## config.mk

```make
export PLATFORM = asap7
export DESIGN_NAME = gig_eth_mdio_master
export DESIGN_NICKNAME = d
export VERILOG_FILES = /design/src/rtl/gig_eth_mdio_pkg.sv /design/src/rtl/gig_eth_mdc_gen.sv /design/src/rtl/gig_eth_mdio_master.sv
export SDC_FILE = /design/constraint.sdc
export NUM_CORES = 1
export LEC_CHECK = 0
export ABC_AREA = 1
export BUFFER_PORTS_ARGS = -buffer_cell BUFx3_ASAP7_75t_R
export CAP_MARGIN = 20
export CORE_MARGIN = 1.5
export CORE_UTILIZATION = 60
export CORNER = TC
export CTS_BUF_LIST = BUFx2_ASAP7_75t_R
export DETAILED_ROUTE_END_ITERATION = 10
export GPL_TIMING_DRIVEN = 1
export PLACE_DENSITY = 0.83
export SLEW_MARGIN = 20
export SYNTH_ARGS = -nofsm -noshare
export SYNTH_HDL_FRONTEND = slang
export SYNTH_SLANG_ARGS = --single-unit
```

## constraint.sdc

```tcl
# times in ps, capacitances in fF
create_clock -name clk -period 399 [get_ports clk]
set_clock_uncertainty 20 [all_clocks]
set_input_delay 19.95 -clock clk [delete_from_list [all_inputs] [get_ports clk]]
set_output_delay 19.95 -clock clk [all_outputs]
set_load 0.5 [all_outputs]
```

## src/rtl/gig_eth_mdio_pkg.sv

```systemverilog
// Shared types and frame constants for the Clause-22 MDIO master.
package gig_eth_mdio_pkg;

  typedef enum logic [2:0] {
    StIdle,
    StPreamble,
    StHeader,
    StTurnaround,
    StData,
    StFinish
  } mdio_state_e;

  localparam logic [1:0] MDIO_ST    = 2'b01;
  localparam logic [1:0] MDIO_OP_WR = 2'b01;
  localparam logic [1:0] MDIO_OP_RD = 2'b10;

  localparam int unsigned MDIO_PREAMBLE_BITS = 32;
  localparam int unsigned MDIO_FRAME_BITS    = 64;

  // Header plus write turnaround packed into one 16-bit word for the TX shifter.
  function automatic logic [15:0] mdio_header(input logic       write,
                                              input logic [4:0] phyad,
                                              input logic [4:0] regad);
    return {MDIO_ST, (write ? MDIO_OP_WR : MDIO_OP_RD), phyad, regad, 2'b10};
  endfunction

endpackage

```

## src/rtl/gig_eth_mdc_gen.sv

```systemverilog
// MDC divider: CLK_DIV cycles low then CLK_DIV cycles high while enabled.
module gig_eth_mdc_gen #(
  parameter int unsigned CLK_DIV = 20
) (
  input  logic clk,
  input  logic reset,
  input  logic enable,
  output logic mdc,
  output logic rise_tick,
  output logic fall_tick
);

  localparam int unsigned     CntW   = (CLK_DIV > 1) ? $clog2(CLK_DIV) : 1;
  localparam logic [CntW-1:0] CntMax = CntW'(CLK_DIV - 1);

  logic [CntW-1:0] cnt_q;
  logic            mdc_q;
  logic            wrap;

  assign wrap      = enable && (cnt_q == CntMax);
  // Strobes are high in the cycle before mdc changes, i.e. on the edge where it toggles.
  assign rise_tick = wrap && !mdc_q;
  assign fall_tick = wrap && mdc_q;
  assign mdc       = mdc_q;

  always_ff @(posedge clk) begin
    if (reset || !enable) begin
      cnt_q <= '0;
      mdc_q <= 1'b0;
    end else if (cnt_q == CntMax) begin
      cnt_q <= '0;
      mdc_q <= ~mdc_q;
    end else begin
      cnt_q <= cnt_q + 1'b1;
    end
  end

endmodule

```

## src/rtl/gig_eth_mdio_master.sv

```systemverilog
// Clause-22 MDIO master: one read/write command per 64-bit frame over mdc/mdio.
module gig_eth_mdio_master
  import gig_eth_mdio_pkg::*;
#(
  parameter int unsigned CLK_DIV = 20
) (
  input  logic        clk,
  input  logic        reset,
  input  logic        cmd_valid,
  output logic        cmd_ready,
  input  logic        cmd_write,
  input  logic [4:0]  cmd_phyad,
  input  logic [4:0]  cmd_regad,
  input  logic [15:0] cmd_wdata,
  output logic        rsp_valid,
  output logic [15:0] rsp_rdata,
  output logic        rsp_err,
  output logic        busy,
  output logic        mdc,
  output logic        mdio_o,
  output logic        mdio_t,
  input  logic        mdio_i
);

  localparam logic [5:0] PreLast   = 6'(MDIO_PREAMBLE_BITS - 1);
  localparam logic [5:0] HdrLast   = 6'(MDIO_PREAMBLE_BITS + 13);
  localparam logic [5:0] TaLast    = 6'(MDIO_PREAMBLE_BITS + 15);
  localparam logic [5:0] FrameLast = 6'(MDIO_FRAME_BITS - 1);

  mdio_state_e state_q, state_d;
  logic [5:0]  bit_cnt_q;
  logic [15:0] tx_sr_q, rx_sr_q, wdata_q;
  logic        write_q, ta_err_q;
  logic        mdc_en, rise_tick, fall_tick, accept;

  assign accept = cmd_valid && cmd_ready;
  assign mdc_en = (state_q != StIdle) && (state_q != StFinish);

  gig_eth_mdc_gen #(
    .CLK_DIV (CLK_DIV)
  ) u_mdc_gen (
    .clk       (clk),
    .reset     (reset),
    .enable    (mdc_en),
    .mdc       (mdc),
    .rise_tick (rise_tick),
    .fall_tick (fall_tick)
  );

  always_comb begin
    state_d = state_q;
    unique case (state_q)
      StIdle:       if (accept) state_d = StPreamble;
      StPreamble:   if (fall_tick && bit_cnt_q == PreLast) state_d = StHeader;
      StHeader:     if (fall_tick && bit_cnt_q == HdrLast) state_d = StTurnaround;
      StTurnaround: if (fall_tick && bit_cnt_q == TaLast) state_d = StData;
      StData:       if (fall_tick && bit_cnt_q == FrameLast) state_d = StFinish;
      StFinish:     state_d = StIdle;
      default:      state_d = StIdle;
    endcase
  end

  always_comb begin
    cmd_ready = (state_q == StIdle) && !reset;
    busy      = (state_q != StIdle);
    rsp_valid = (state_q == StFinish);
    mdio_o    = 1'b1;
    mdio_t    = 1'b1;
    unique case (state_q)
      StPreamble: begin
        mdio_t = 1'b0;
      end
      StHeader: begin
        mdio_t = 1'b0;
        mdio_o = tx_sr_q[15];
      end
      StTurnaround, StData: begin
        // Reads release the line so the PHY can drive turnaround and data.
        mdio_t = !write_q;
        mdio_o = write_q ? tx_sr_q[15] : 1'b1;
      end
      default: begin
        mdio_o = 1'b1;
        mdio_t = 1'b1;
      end
    endcase
  end

  always_ff @(posedge clk) begin
    if (reset) begin
      state_q   <= StIdle;
      bit_cnt_q <= '0;
      tx_sr_q   <= '0;
      rx_sr_q   <= '0;
      wdata_q   <= '0;
      write_q   <= 1'b0;
      ta_err_q  <= 1'b0;
      rsp_rdata <= '0;
      rsp_err   <= 1'b0;
    end else begin
      state_q <= state_d;

      if (accept) begin
        write_q   <= cmd_write;
        wdata_q   <= cmd_wdata;
        tx_sr_q   <= mdio_header(cmd_write, cmd_phyad, cmd_regad);
        bit_cnt_q <= '0;
        ta_err_q  <= 1'b0;
      end

      if (rise_tick) begin
        if (state_q == StTurnaround && bit_cnt_q == TaLast) ta_err_q <= mdio_i;
        if (state_q == StData) rx_sr_q <= {rx_sr_q[14:0], mdio_i};
      end

      if (fall_tick) begin
        bit_cnt_q <= (bit_cnt_q == FrameLast) ? 6'd0 : bit_cnt_q + 6'd1;
        if (bit_cnt_q == TaLast) begin
          tx_sr_q <= wdata_q;
        end else if (state_q != StPreamble) begin
          tx_sr_q <= {tx_sr_q[14:0], 1'b0};
        end
      end

      // Publish the response on entry to FINISH so it is valid alongside rsp_valid.
      if (state_q == StData && state_d == StFinish) begin
        if (!write_q) rsp_rdata <= rx_sr_q;
        rsp_err <= !write_q && ta_err_q;
      end
    end
  end

endmodule

```

======== Word level (Yosys, flattened, before mapping) ========
Cells that the tools add are included.
W data, S select, Z words.
word-level totals
  bits in read-only memories .............. 0
  logic and storage cells ................. 74
  bits in writable memories ............... 0
  flip-flop bits (word level) ............. 82
  bits in latches ......................... 0
  memories ................................ 0
cells by class
  div/mod/pow operators ................... 0
  multiplexer cells ....................... 20
  $mul .................................... 0
  shift-type cells ........................ 0
  magnitude comparators ................... 0
  bitwise operators ....................... 2
  equality and inequality tests ........... 13
  add/subtract/negate cells ............... 2
  reduce and logical (&&, ||, !) cells .... 26
operators with widths
  kind                   number
  $mux W16               4
  $eq A6 B6 Y1 const B   3
  $mux W6                3
  $mux W3                5
  $pmux W3 S5            1
  $logic_and A1 B1 Y1    13
  $eq A3 B3 Y1 const B   3
  $add A6 B1 Y6 const B  1
  $eq A3 B2 Y1 const B   2
  $eq A6 B5 Y1 const B   1
  $reduce_or A2 Y1       3
  $add A5 B1 Y5 const B  1
  $eq A5 B5 Y1 const B   1
  $logic_not A1 Y1       4
  $mux W1                4
  $pmux W1 S2            2
  $reduce_and A2 Y1      2
  $eq A3 B1 Y1 const B   1
  $logic_not A3 Y1       1
  $ne A3 B1 Y1 const B   1
  $ne A3 B3 Y1 const B   1
  $reduce_bool A3 Y1     1
  $mux W2                1
  $not A1 Y1             2
  2 further kinds        2

======== Longest topological paths before layout ========
Gate-level depths: netlist (run 1).
  depth in word-level cells ............... 10
  depth in mapped cells ................... 12

======== Modules after synthesis ========
A second synthesis (run 1) with hierarchy kept.
second synthesis, totals
  cell total of the unflattened synthesis .. 467
  area, all modules ....................... 60.084 sq um
modules (own cells, without submodules)
  module               area an instance (sq um)  cells each  seq. area each (sq um)  times used
  gig_eth_mdio_master  55.112                    431         22.162                  1
  gig_eth_mdc_gen      4.972                     36          1.750                   1

======== Worst setup path after synthesis (run 1) ========
OpenSTA, ideal clock, no wires.
  path type ............................... reg2reg
  start ................................... register state_q[0]
  end ..................................... register rsp_rdata[10]
  period minus slack after synthesis ...... 354.3 ps
  arrival ................................. 312.8 ps
  library setup time ...................... 21.5 ps
  cell stages (with the launch flop) ...... 12
  path buffers ............................ 2
  slack ................................... 44.7 ps
  cells stage by stage .................... DFFHQNx1 INVx2 NAND2x1 OAI21x1 NOR2x1 BUFx6f OAI21x1 NAND2x1 OAI21x1 BUFx6f OAI21x1 AOI21x1
between the ends
  word-level cells in the longest chain between the ends .. 10
  elaborated cells on any way between the ends .. 25
RTL lines
  what                                                       RTL line                    RTL
  start: declaration                                         gig_eth_mdio_master.sv:30   mdio_state_e state_q, state_d;
  start signal: assignment                                   gig_eth_mdio_master.sv:91   state_q <= StIdle;
  start signal: assignment                                   gig_eth_mdio_master.sv:101  state_q <= state_d;
  $ne A3 B3 Y1 / $reduce_bool A3 Y1 (equally long branches)  gig_eth_mdio_master.sv:37   assign mdc_en = (state_q != StIdle) && (state_q != StFinish);
  $logic_and A1 B1 Y1                                        gig_eth_mdio_master.sv:37
  $logic_and A1 B1 Y1                                        gig_eth_mdc_gen.sv:20       assign wrap = enable && (cnt_q == CntMax);
  $logic_and A1 B1 Y1                                        gig_eth_mdc_gen.sv:23       assign fall_tick = wrap && mdc_q;
  $logic_and A1 B1 Y1, on equally long branches              --
  $mux W3, on equally long branches                          --
  $pmux W3 S5                                                gig_eth_mdio_master.sv:52   unique case (state_q)
  $eq A3 B3 Y1                                               gig_eth_mdio_master.sv:126  if (state_q == StData && state_d == StFinish) begin
  $logic_and A1 B1 Y1 (*)                                    gig_eth_mdio_master.sv:126
  $reduce_and A2 Y1 (no line) (*)                            --
  end signal: assignment                                     gig_eth_mdio_master.sv:127  if (!write_q) rsp_rdata <= rx_sr_q;
  end: declaration                                           gig_eth_mdio_master.sv:16   output logic [15:0] rsp_rdata,
Mark *: on every way between the ends. The rest lies on a longest branch, timed or not.
A chain may end at the register's enable or synchronous reset.

======== Final worst setup path (run 1) ========
  start ................................... register state_q[0]
  end ..................................... register tx_sr_q[11]
between the ends
  word-level cells in the longest chain between the ends .. 7
  elaborated cells on any way between the ends .. 13
RTL lines
  what                    RTL line                    RTL
  $logic_not A3 Y1        gig_eth_mdio_master.sv:64   cmd_ready = (state_q == StIdle) && !reset;
  $logic_and A1 B1 Y1     gig_eth_mdio_master.sv:64
  $logic_and A1 B1 Y1     gig_eth_mdio_master.sv:36   assign accept = cmd_valid && cmd_ready;
  $mux W16                gig_eth_mdio_master.sv:103  if (accept) begin
  $mux W16                gig_eth_mdio_master.sv:120  end else if (state_q != StPreamble) begin
  $mux W16                gig_eth_mdio_master.sv:118  if (bit_cnt_q == TaLast) begin
  $mux W16 (*)            gig_eth_mdio_master.sv:116  if (fall_tick) begin
  end signal: assignment  gig_eth_mdio_master.sv:106  tx_sr_q <= mdio_header(cmd_write, cmd_phyad, cmd_regad);
  end signal: assignment  gig_eth_mdio_master.sv:119  tx_sr_q <= wdata_q;
  end signal: assignment  gig_eth_mdio_master.sv:121  tx_sr_q <= {tx_sr_q[14:0], 1'b0};
  end: declaration        gig_eth_mdio_master.sv:32   logic [15:0] tx_sr_q, rx_sr_q, wdata_q;
Marked as above.

==> impl_metrics.env, run 1 <==
export IMPL_cts_tree="built"
export IMPL_placed_area_sq_um=66.9
export IMPL_fp_dieH_um=13.1
export IMPL_power_leakage_nw=70.9
export IMPL_worstPathArrival_ps=439
export IMPL_port_buffers=53
export IMPL_core_area_sq_um=97.6
export IMPL_hold_path_class="input pin to flop"
export IMPL_drt_vias_per_instance=6.66
export IMPL_timing_final_crit_share=0.969
export IMPL_num_vias=4745
export IMPL_crit_path_max_fanout=7
export IMPL_synth_area_sq_um=60.8
export IMPL_yosysSeqAreaShare=0.393
export IMPL_setup_viol=0
export IMPL_die_area_sq_um=171
export IMPL_rsz0062_at_grt="false"
export IMPL_finish_net_count=666
export IMPL_cts_buffer_depth=2
export IMPL_globalplace_congestion=0.515
export IMPL_endpoint_kind="flop"
export IMPL_fmax_ghz=2.59
export IMPL_drv_slew=0
export IMPL_fin_area_sq_um=75.4
export IMPL_power_density_nw_per_um2=5840
export IMPL_status="finished, final reports clean"
export IMPL_drt_iter0_drc=162
export IMPL_syn_area_per_cell_sq_um=0.126
export IMPL_hpwl_um=782
export IMPL_synth_cell_type_count=32
export IMPL_start_util=0.623
export IMPL_crit_required_ps=452
export IMPL_n_antenna_cell=0
export IMPL_finalSetupTns_ps=0
export IMPL_grtUsageTotal=0.0907
export IMPL_synthCells=482
export IMPL_clock_latency_ps=70
export IMPL_crit_path_start_kind="flop"
export IMPL_layout_commonest_cell="BUFx2"
export IMPL_die_width_um=13.1
export IMPL_cts_reportedPaths_clkPinSlew_ps=48
export IMPL_overflow=0
export IMPL_cts_sinks=82
export IMPL_syn2layout_area_growth_pct=24.0
export IMPL_cts_buffers=9
export IMPL_drtAntennaViolNets=0
export IMPL_hold_viol_final=0
export IMPL_firstDrtPassIters=4
export IMPL_yosysWarnings=1
export IMPL_cap_violations=0
export IMPL_tightest_slew_ps=119
export IMPL_cts_htree_levels=3
export IMPL_period_needed_ps=386
export IMPL_vdd_ir_drop_max_mv=2.36
export IMPL_crit_type="flop to flop"
export IMPL_wl_per_cell_um=1.74
export IMPL_detail_route_drc_violations=0
export IMPL_syn_num_nets=513
export IMPL_num_rows=36
export IMPL_grt_pass1_vias=4540
export IMPL_drive_above_1_share=0.359
export IMPL_routed_wl_um=1240
export IMPL_async_reset_ff_frac=0
export IMPL_slew_headroom=0.629
export IMPL_synth_seq_cells=82
export IMPL_grt_max_degree=35
export IMPL_clockRootBuffer="BUFx2"
export IMPL_io_pins=54
export IMPL_grt_pass1_wl_um=2020
export IMPL_final_cell_mix="BUFx2 (110), DFFHQNx1 (81), INVx1 (77)"
export IMPL_synth_flop_cell="DFFHQNx1"
final timing paths:
kind | slack [ps] | depth (start not counted) | from | endpoint
worst max-delay path | 13 | 10 | state_q[0] | tx_sr_q[11]
worst min-delay path | 5 | 5 | cmd_valid | wdata_q[0]
worst max register to register | 13 | 10 | state_q[0] | tx_sr_q[11]
worst min register to register | 40 | 3 | tx_sr_q[12] | tx_sr_q[13]
state kept, by name, summed over array words and instances, names as in the netlist:
| signal | count |
|---|---|
| rsp_rdata | 16 |
| rx_sr_q | 16 |
| tx_sr_q | 16 |
| wdata_q | 16 |
| bit_cnt_q | 6 |
| u_mdc_gen.cnt_q | 5 |
| state_q | 3 |
| rsp_err | 1 |
| ta_err_q | 1 |
| u_mdc_gen.mdc | 1 |
| write_q | 1 |
worst max-delay path: stages, from the launching register on:
cell and delay [ps]:
DFFHQNx2 86, INVx2 17, NAND2x1 19, OAI21x1 29, NOR2x1 50, NAND2x1 36
NOR2x1 35, BUFx3 40, AOI22x1 21, AOI21x1 12, BUFx2 21
synthesized netlist by cell type (8+ instances only):
cell type | number | area, sq um
INVx1 | 77 | 3.37
NAND2x1 | 47 | 4.11
OA21x2 | 8 | 0.816
OR3x1 | 10 | 0.875
OAI21x1 | 24 | 2.80
NOR2x1 | 28 | 2.45
AO21x1 | 35 | 3.06
AOI21x1 | 35 | 4.08
NAND3x1 | 19 | 3.05
DFFHQNx1 | 82 | 23.9
BUFx2 | 21 | 1.53
AOI22x1 | 9 | 1.31
AND3x1 | 34 | 2.97
OA211x2 | 20 | 2.33
cells by family after synthesis:
family / Yosys count / share of synthesized area
buffers and inverters: 107 / 0.0949
flip-flops: 82 / 0.393
AO/OA/AOI/OAI: 140 / 0.258
AND/OR/NAND/NOR: 152 / 0.251
XOR/XNOR: 1 / 0.00264
power breakdown:
group / switching [mW] / total (mW) / internal [mW]
logic: 0.0308 / 0.0641 / 0.0332
clock network: 0.0911 / 0.124 / 0.0327
registers: 0.00344 / 0.253 / 0.249
total: 0.125 / 0.440 / 0.315
cell type report:
| type | count | area, sq um |
|---|---|---|
| Multi-Input combinational cell | 293 | 31.1 |
| Sequential cell | 82 | 23.9 |
| Fill cell | 462 | 22.2 |
| Timing Repair Buffer | 170 | 13.5 |
| Inverter | 79 | 3.48 |
| Tap cell | 72 | 2.10 |
| Clock buffer | 10 | 0.729 |
| Clock inverter | 6 | 0.525 |
metal layers:
layer	vias up	GRT usage	wire length, um
M4	57	0.0216	122
M2	2484	0.194	434
M1	1898	-	-
M7	-	0	0
M5	0	0.0358	66
M3	306	0.189	612
M6	0	0	0
metrics by stage:
stage / power [mW] / cells / util / setup slack [ps] / hold slack, ps
CTS: 0.438 / 712 / 0.772 / 15.3 / 1.73
global route: 0.451 / 712 / 0.773 / 5.93 / 1.41
detailed placement: 0.309 / 596 / 0.685 / 35.8 / 23.7
floorplan: 0.298 / 482 / - / 44.7 / 8.15
finish: 0.440 / 712 / 0.773 / 12.6 / 4.71
global placement: 0.309 / 596 / 0.685 / 40.5 / 23.5
what timing repair did:
item,CTS,global route
endpoints found under the hold margin,31,0
endpoints found under the setup margin,0,1
setup buffers,0,0
hold buffers,100,0
resized for setup,0,1
Note: power is estimated with default switching activity, not from simulation.
==> run 2, diff against run 1 <==
--- a/config.mk
+++ b/config.mk
@@ -9,12 +9,12 @@
 export BUFFER_PORTS_ARGS = -buffer_cell BUFx3_ASAP7_75t_R
 export CAP_MARGIN = 20
 export CORE_MARGIN = 1.5
-export CORE_UTILIZATION = 60
+export CORE_UTILIZATION = 65
 export CORNER = TC
 export CTS_BUF_LIST = BUFx2_ASAP7_75t_R
 export DETAILED_ROUTE_END_ITERATION = 10
 export GPL_TIMING_DRIVEN = 1
-export PLACE_DENSITY = 0.83
+export PLACE_DENSITY = 0.89
 export SLEW_MARGIN = 20
 export SYNTH_ARGS = -nofsm -noshare
 export SYNTH_HDL_FRONTEND = slang
==> constraint.sdc (replaced) <==
# times in ps, capacitances in fF
create_clock -name clk -period 465 [get_ports clk]
set_clock_uncertainty 20 [all_clocks]
set_input_delay 23.25 -clock clk [delete_from_list [all_inputs] [get_ports clk]]
set_output_delay 23.25 -clock clk [all_outputs]
set_load 0.5 [all_outputs]
==> run 2 against run 1 <==
Worst hold slack lost 4.5 ps; utilization grew 3.8 points; combinational power shrank 17%; critical path depth is the same; sequential share of layout area grew 0.75 points; first-iteration DRC count grew 8.0%; non-clock buffer count shrank 20; die area shrank 6.0%; maximum frequency shrank 3.6%; critical path type unchanged; largest cell class unchanged; highest routed layer unchanged.
==> impl_metrics.env, run 2 (same netlist as run 1, synthesis figures left out) <==
export IMPL_rrSetupSlack_ps=64
export IMPL_hpwl_um=778
export IMPL_cts_tree="built"
export IMPL_hold_end="tx_sr_q[3]"
export IMPL_grt_pass1_vias=4449
export IMPL_max_stage_delay_ps=83
export IMPL_timing_final_crit_share=0.863
export IMPL_critPathTopFamily="simple AND/OR/NAND/NOR gates"
export IMPL_overflow=0
export IMPL_tightest_slew_ps=214
export IMPL_layout_commonest_cell="BUFx2"
export IMPL_finish_net_count=646
export IMPL_detail_route_drc_violations=0
export IMPL_num_rows=35
export IMPL_die_width_um=12.7
export IMPL_cts_resized_gates=0
export IMPL_min_delay_start="reset"
export IMPL_final_cells=689
export IMPL_crit_chain="INVx2, NAND2x1, OAI21x1, NOR2x1, AOI21x1, NOR2x1, AOI21x1, BUFx3, NAND3x1, AOI21x1"
export IMPL_drt_vias_per_instance=6.72
export IMPL_power_leakage_nw=68.3
export IMPL_rr_worst_depth=10
export IMPL_crit_path_max_fanout=17
export IMPL_hold_viol_final=0
export IMPL_cts_reportedPaths_clkPinSlew_ps=39
export IMPL_routed_wl_um=1240
export IMPL_r2r_start="state_q[0]"
export IMPL_drt_iter0_drc=175
export IMPL_fin_ws_ps=63.9
export IMPL_wl_m2_um=422
export IMPL_clockRootBuffer="BUFx2"
export IMPL_reg2reg_to="rsp_rdata[15]"
export IMPL_cap_violations=0
export IMPL_wl_m4_um=112
export IMPL_fp_dieH_um=12.7
export IMPL_endpoint_kind="flop"
export IMPL_n_antenna_cell=0
export IMPL_cts_sinks=82
export IMPL_grtUsageTotal=0.0964
export IMPL_grt_max_degree=36
export IMPL_io_pins=54
export IMPL_cts_htree_levels=3
export IMPL_status="finished, final reports clean"
export IMPL_wl_per_cell_um=1.80
export IMPL_drv_slew=0
export IMPL_whs_path_depth=3
export IMPL_worstPathArrival_ps=430
export IMPL_path_common_cell="AOI21x1"
export IMPL_clock_latency_ps=67
export IMPL_crit_buf_inv=2
export IMPL_slew_headroom=0.331
export IMPL_port_buffers=53
export IMPL_drive_above_1_share=0.336
export IMPL_drtAntennaViolNets=0
export IMPL_cts_buffers=9
export IMPL_vdd_ir_drop_max_mv=1.93
export IMPL_crit_required_ps=494
export IMPL_die_area_sq_um=161
export IMPL_hold_path_class="input pin to flop"
export IMPL_critPathSlowestCell="DFFHQNx1"
export IMPL_fmax_ghz=2.49
export IMPL_syn2layout_area_growth_pct=21.1
export IMPL_wl_m3_um=643
export IMPL_routed_top_layer="M5"
export IMPL_core_area_sq_um=90.8
export IMPL_setup_viol=0
export IMPL_final_cell_mix="BUFx2 (94), DFFHQNx1 (82), INVx1 (77)"
export IMPL_cts_buffer_depth=2
export IMPL_power_density_nw_per_um2=5000
export IMPL_place_inst=590
export IMPL_num_vias=4628
export IMPL_start_util=0.670
export IMPL_grt_pass1_wl_um=2060
export IMPL_dp_slack_ps=81.8
export IMPL_period_needed_ps=401
export IMPL_rsz0062_at_grt="false"
export IMPL_cts_setup_buffers=0
export IMPL_finalSetupTns_ps=0
export IMPL_crit_type="flop to flop"
export IMPL_ctsHoldBuffers=81
export IMPL_globalplace_congestion=0.521
export IMPL_crit_path_start_kind="flop"
export IMPL_firstDrtPassIters=3
[run 2: cell count changes in the layout (fill, tap and decap cells not counted)]
cell	delta
INVx5	+2
INVx4	-1
BUFx6f	-1
INVx6	-2
DFFHQNx1	+1
INVx3	-2
DFFHQNx2	-1
INVx2	+2
BUFx3	-3
BUFx2	-16
[run 2: worst register-to-register path, stage delays in order (launching register included)]
cell,delay (ps)
DFFHQNx1,83
INVx2,19
NAND2x1,19
OAI21x1,29
NOR2x1,60
AOI21x1,34
NOR2x1,17
AOI21x1,13
BUFx3,47
NAND3x1,30
AOI21x1,15
[run 2: per-stage QoR]
stage               power (mW)  instance area [sq um]   util  hold WS (ps)
global route             0.377                   73.6  0.811         0.447
finish                   0.368                   73.6  0.811         0.236
CTS                      0.366                   73.4  0.808         0.118
global placement         0.265                   66.4  0.731          26.9
detailed placement       0.265                   66.4  0.731          27.1
floorplan                0.255                   60.8      -          11.4
[run 2: power by group]
group          internal (mW)  leakage (nW)  switching, mW
Combinational         0.0267          49.1         0.0262
Sequential             0.214          18.1        0.00282
Clock                 0.0260          1.09         0.0726
[run 2: cell type report]
cell class,count,area (sq um)
multi-input cells,293,31.1
flip-flops and latches,82,23.9
fillers,375,17.2
repair buffers,150,12.0
inverters,79,3.48
well taps,70,2.04
clock buffers,10,0.729
clock inverters,5,0.379
[run 2: worst max path at each step]
stage,start,end,slack [ps],depth (start not counted)
floorplan,state_q[0],rsp_rdata[10],111,11
detailed placement,state_q[0],rsp_rdata[7],82,10
CTS,state_q[0],rsp_rdata[3],72,10
finish,state_q[0],rsp_rdata[15],64,10
global route,state_q[0],rsp_rdata[14],51,10
global placement,state_q[0],rsp_rdata[10],91,10
[run 2: routing by layer]
metal / global-route usage / up-vias
M4: 0.0210 / 60
M1: - / 1857
M2: 0.202 / 2428
M6: 0 / 0
M3: 0.206 / 283
M7: 0 / -
M5: 0.0379 / 0
==> run 3, diff against run 2 <==
--- a/config.mk
+++ b/config.mk
@@ -8,13 +8,15 @@
 export ABC_AREA = 1
 export BUFFER_PORTS_ARGS = -buffer_cell BUFx3_ASAP7_75t_R
 export CAP_MARGIN = 20
+export CELL_PAD_IN_SITES_DETAIL_PLACEMENT = 0
+export CELL_PAD_IN_SITES_GLOBAL_PLACEMENT = 2
 export CORE_MARGIN = 1.5
-export CORE_UTILIZATION = 65
+export CORE_UTILIZATION = 42
 export CORNER = TC
 export CTS_BUF_LIST = BUFx2_ASAP7_75t_R
 export DETAILED_ROUTE_END_ITERATION = 10
 export GPL_TIMING_DRIVEN = 1
-export PLACE_DENSITY = 0.89
+export PLACE_DENSITY_LB_ADDON = 0.1
 export SLEW_MARGIN = 20
 export SYNTH_ARGS = -nofsm -noshare
 export SYNTH_HDL_FRONTEND = slang
==> run 3 against run 2 <==
The run now ends with negative hold slack unresolved; utilization shrank 29 points; sequential power hardly changed; setup slack worse by 18 ps; maximum frequency shrank 4.3%; non-clock buffer count up 4; die area increased by 41%; register-to-register slack worse by 18 ps; cell count rose by 2.8%; worst hold slack got worse by 0.40 ps; critical path type unchanged; largest cell class unchanged.
==> impl_metrics.env, run 3 (same netlist as run 1, synthesis figures left out) <==
export IMPL_drv_slew=0
export IMPL_period_needed_ps=419
export IMPL_syn2layout_area_growth_pct=21.9
export IMPL_grt_pass1_wl_um=2000
export IMPL_cts_buffers=9
export IMPL_cap_violations=0
export IMPL_failed_checks="negative hold slack"
export IMPL_postLayoutCoreUtil=0.521
export IMPL_n_antenna_cell=0
export IMPL_drt_iter0_drc=136
export IMPL_slew_headroom=0.309
export IMPL_r2r_start="state_q[0]"
export IMPL_holdWs_ps=-0.165
export IMPL_num_rows=44
export IMPL_hold_path_class="input pin to flop"
export IMPL_status="finished with violations"
export IMPL_overflow=0
export IMPL_start_util=0.427
export IMPL_crit_path_start_kind="flop"
export IMPL_worstPathArrival_ps=449
export IMPL_power_density_nw_per_um2=4800
export IMPL_finalSetupTns_ps=0
export IMPL_grtUsageTotal=0.0678
export IMPL_cts_setup_buffers=0
export IMPL_rrSetupSlack_ps=46
export IMPL_die_width_um=15.0
export IMPL_clock_latency_ps=67
export IMPL_hold_viol_final=1
export IMPL_layout_commonest_cell="BUFx2"
export IMPL_clockRootBuffer="BUFx2"
export IMPL_drive_above_1_share=0.337
export IMPL_endpoint_kind="flop"
export IMPL_power_leakage_nw=68.2
export IMPL_grt_max_degree=36
export IMPL_cts_sinks=82
export IMPL_rr_worst_depth=9
export IMPL_crit_type="flop to flop"
export IMPL_port_buffers=53
export IMPL_crit_required_ps=495
export IMPL_critPathCapture="rsp_rdata[10]"
export IMPL_fp_dieH_um=15.0
export IMPL_grt_pass1_vias=4425
export IMPL_vdd_ir_drop_max_mv=1.42
export IMPL_tightest_slew_ps=221
export IMPL_crit_path_max_fanout=17
export IMPL_timing_final_crit_share=0.901
export IMPL_reg2reg_to="rsp_rdata[10]"
export IMPL_detail_route_drc_violations=0
export IMPL_setup_viol=0
export IMPL_startpoint="state_q[0]"
export IMPL_final_cell_mix="BUFx2 (100), DFFHQNx1 (82), INVx1 (77)"
export IMPL_drt_vias_per_instance=6.34
export IMPL_cts_htree_levels=3
export IMPL_core_area_sq_um=142
export IMPL_firstDrtPassIters=4
export IMPL_die_area_sq_um=226
export IMPL_wl_per_cell_um=1.71
export IMPL_fmax_ghz=2.39
export IMPL_n_fill_cell=803
export IMPL_drtAntennaViolNets=0
export IMPL_cts_reportedPaths_clkPinSlew_ps=35
export IMPL_finish_net_count=650
export IMPL_num_vias=4487
export IMPL_io_pins=54
export IMPL_hpwl_um=816
export IMPL_cts_tree="built"
export IMPL_globalplace_congestion=0.500
export IMPL_routed_wl_um=1210
export IMPL_cts_buffer_depth=2
export IMPL_rsz0062_at_grt="false"
[run 3: changes by cell type in the layout (fill, tap and decap cells not counted)]
cell / delta
BUFx2: +6
BUFx3: -2
INVx5: -2
INVx2: -1
[run 3: per-stage QoR]
step	cells	setup slack [ps]	total power, mW	cell area (sq um)
2_1_floorplan	482	111	0.255	60.8
3_3_place_gp	606	64.0	0.265	66.7
3_5_place_dp	606	56.2	0.265	66.7
4_1_cts	704	47.2	0.360	73.9
5_1_grt	708	26.4	0.368	74.2
6_report	708	46.0	0.356	74.2
[run 3: worst min-delay path by stage]
stage,from,endpoint,slack (ps),cells after the start
floorplan,cmd_wdata[14],wdata_q[14],11,1
global placement,cmd_wdata[8],wdata_q[8],27,2
detailed placement,cmd_wdata[8],wdata_q[8],27,2
CTS,cmd_valid,tx_sr_q[3],0.4,5
global route,cmd_write,tx_sr_q[13],0.2,5
finish,reset,rsp_err,-0.2,3
[run 3: layer usage]
layer / up-vias / GRT usage / wire (um)
M3: 161 / 0.131 / 567
M7: - / 0 / 0
M4: 38 / 0.0256 / 70
M5: 0 / 0.0217 / 50
M2: 2426 / 0.152 / 520
M1: 1862 / - / -
M6: 0 / 0 / 0
[run 3: where the power goes]
part	switching [mW]	total [mW]	internal, mW
combinational	0.0255	0.0525	0.0270
sequential	0.00257	0.217	0.214
clock	0.0644	0.0871	0.0227
total	0.0924	0.356	0.264
[run 3: area by class of cell]
class                           count  area, sq um  area share
Multi-Input combinational cell    293         31.1       0.420
Clock inverter                      2        0.117     0.00157
Inverter                           79         3.48      0.0470
Tap cell                           88         2.57      0.0346
Sequential cell                    82         23.9       0.322
Timing Repair Buffer              154         12.2       0.165
Clock buffer                       10        0.729     0.00983
[run 3: what timing repair did]
| item | 4_1_cts | 5_1_grt |
|---|---|---|
| gates resized for setup | 0 | 0 |
| hold buffers | 86 | 4 |
| hold endpoints to repair | 29 | 3 |
[run 3: worst max-delay path, stage by stage (launching register included)]
cell and delay (ps):
DFFHQNx1 81, INVx2 18, NAND2x1 19, OAI21x1 29, NOR2x1 61, OAI21x1 21
NAND2x1 15, OAI21x1 86, OAI21x1 27, AOI21x1 15
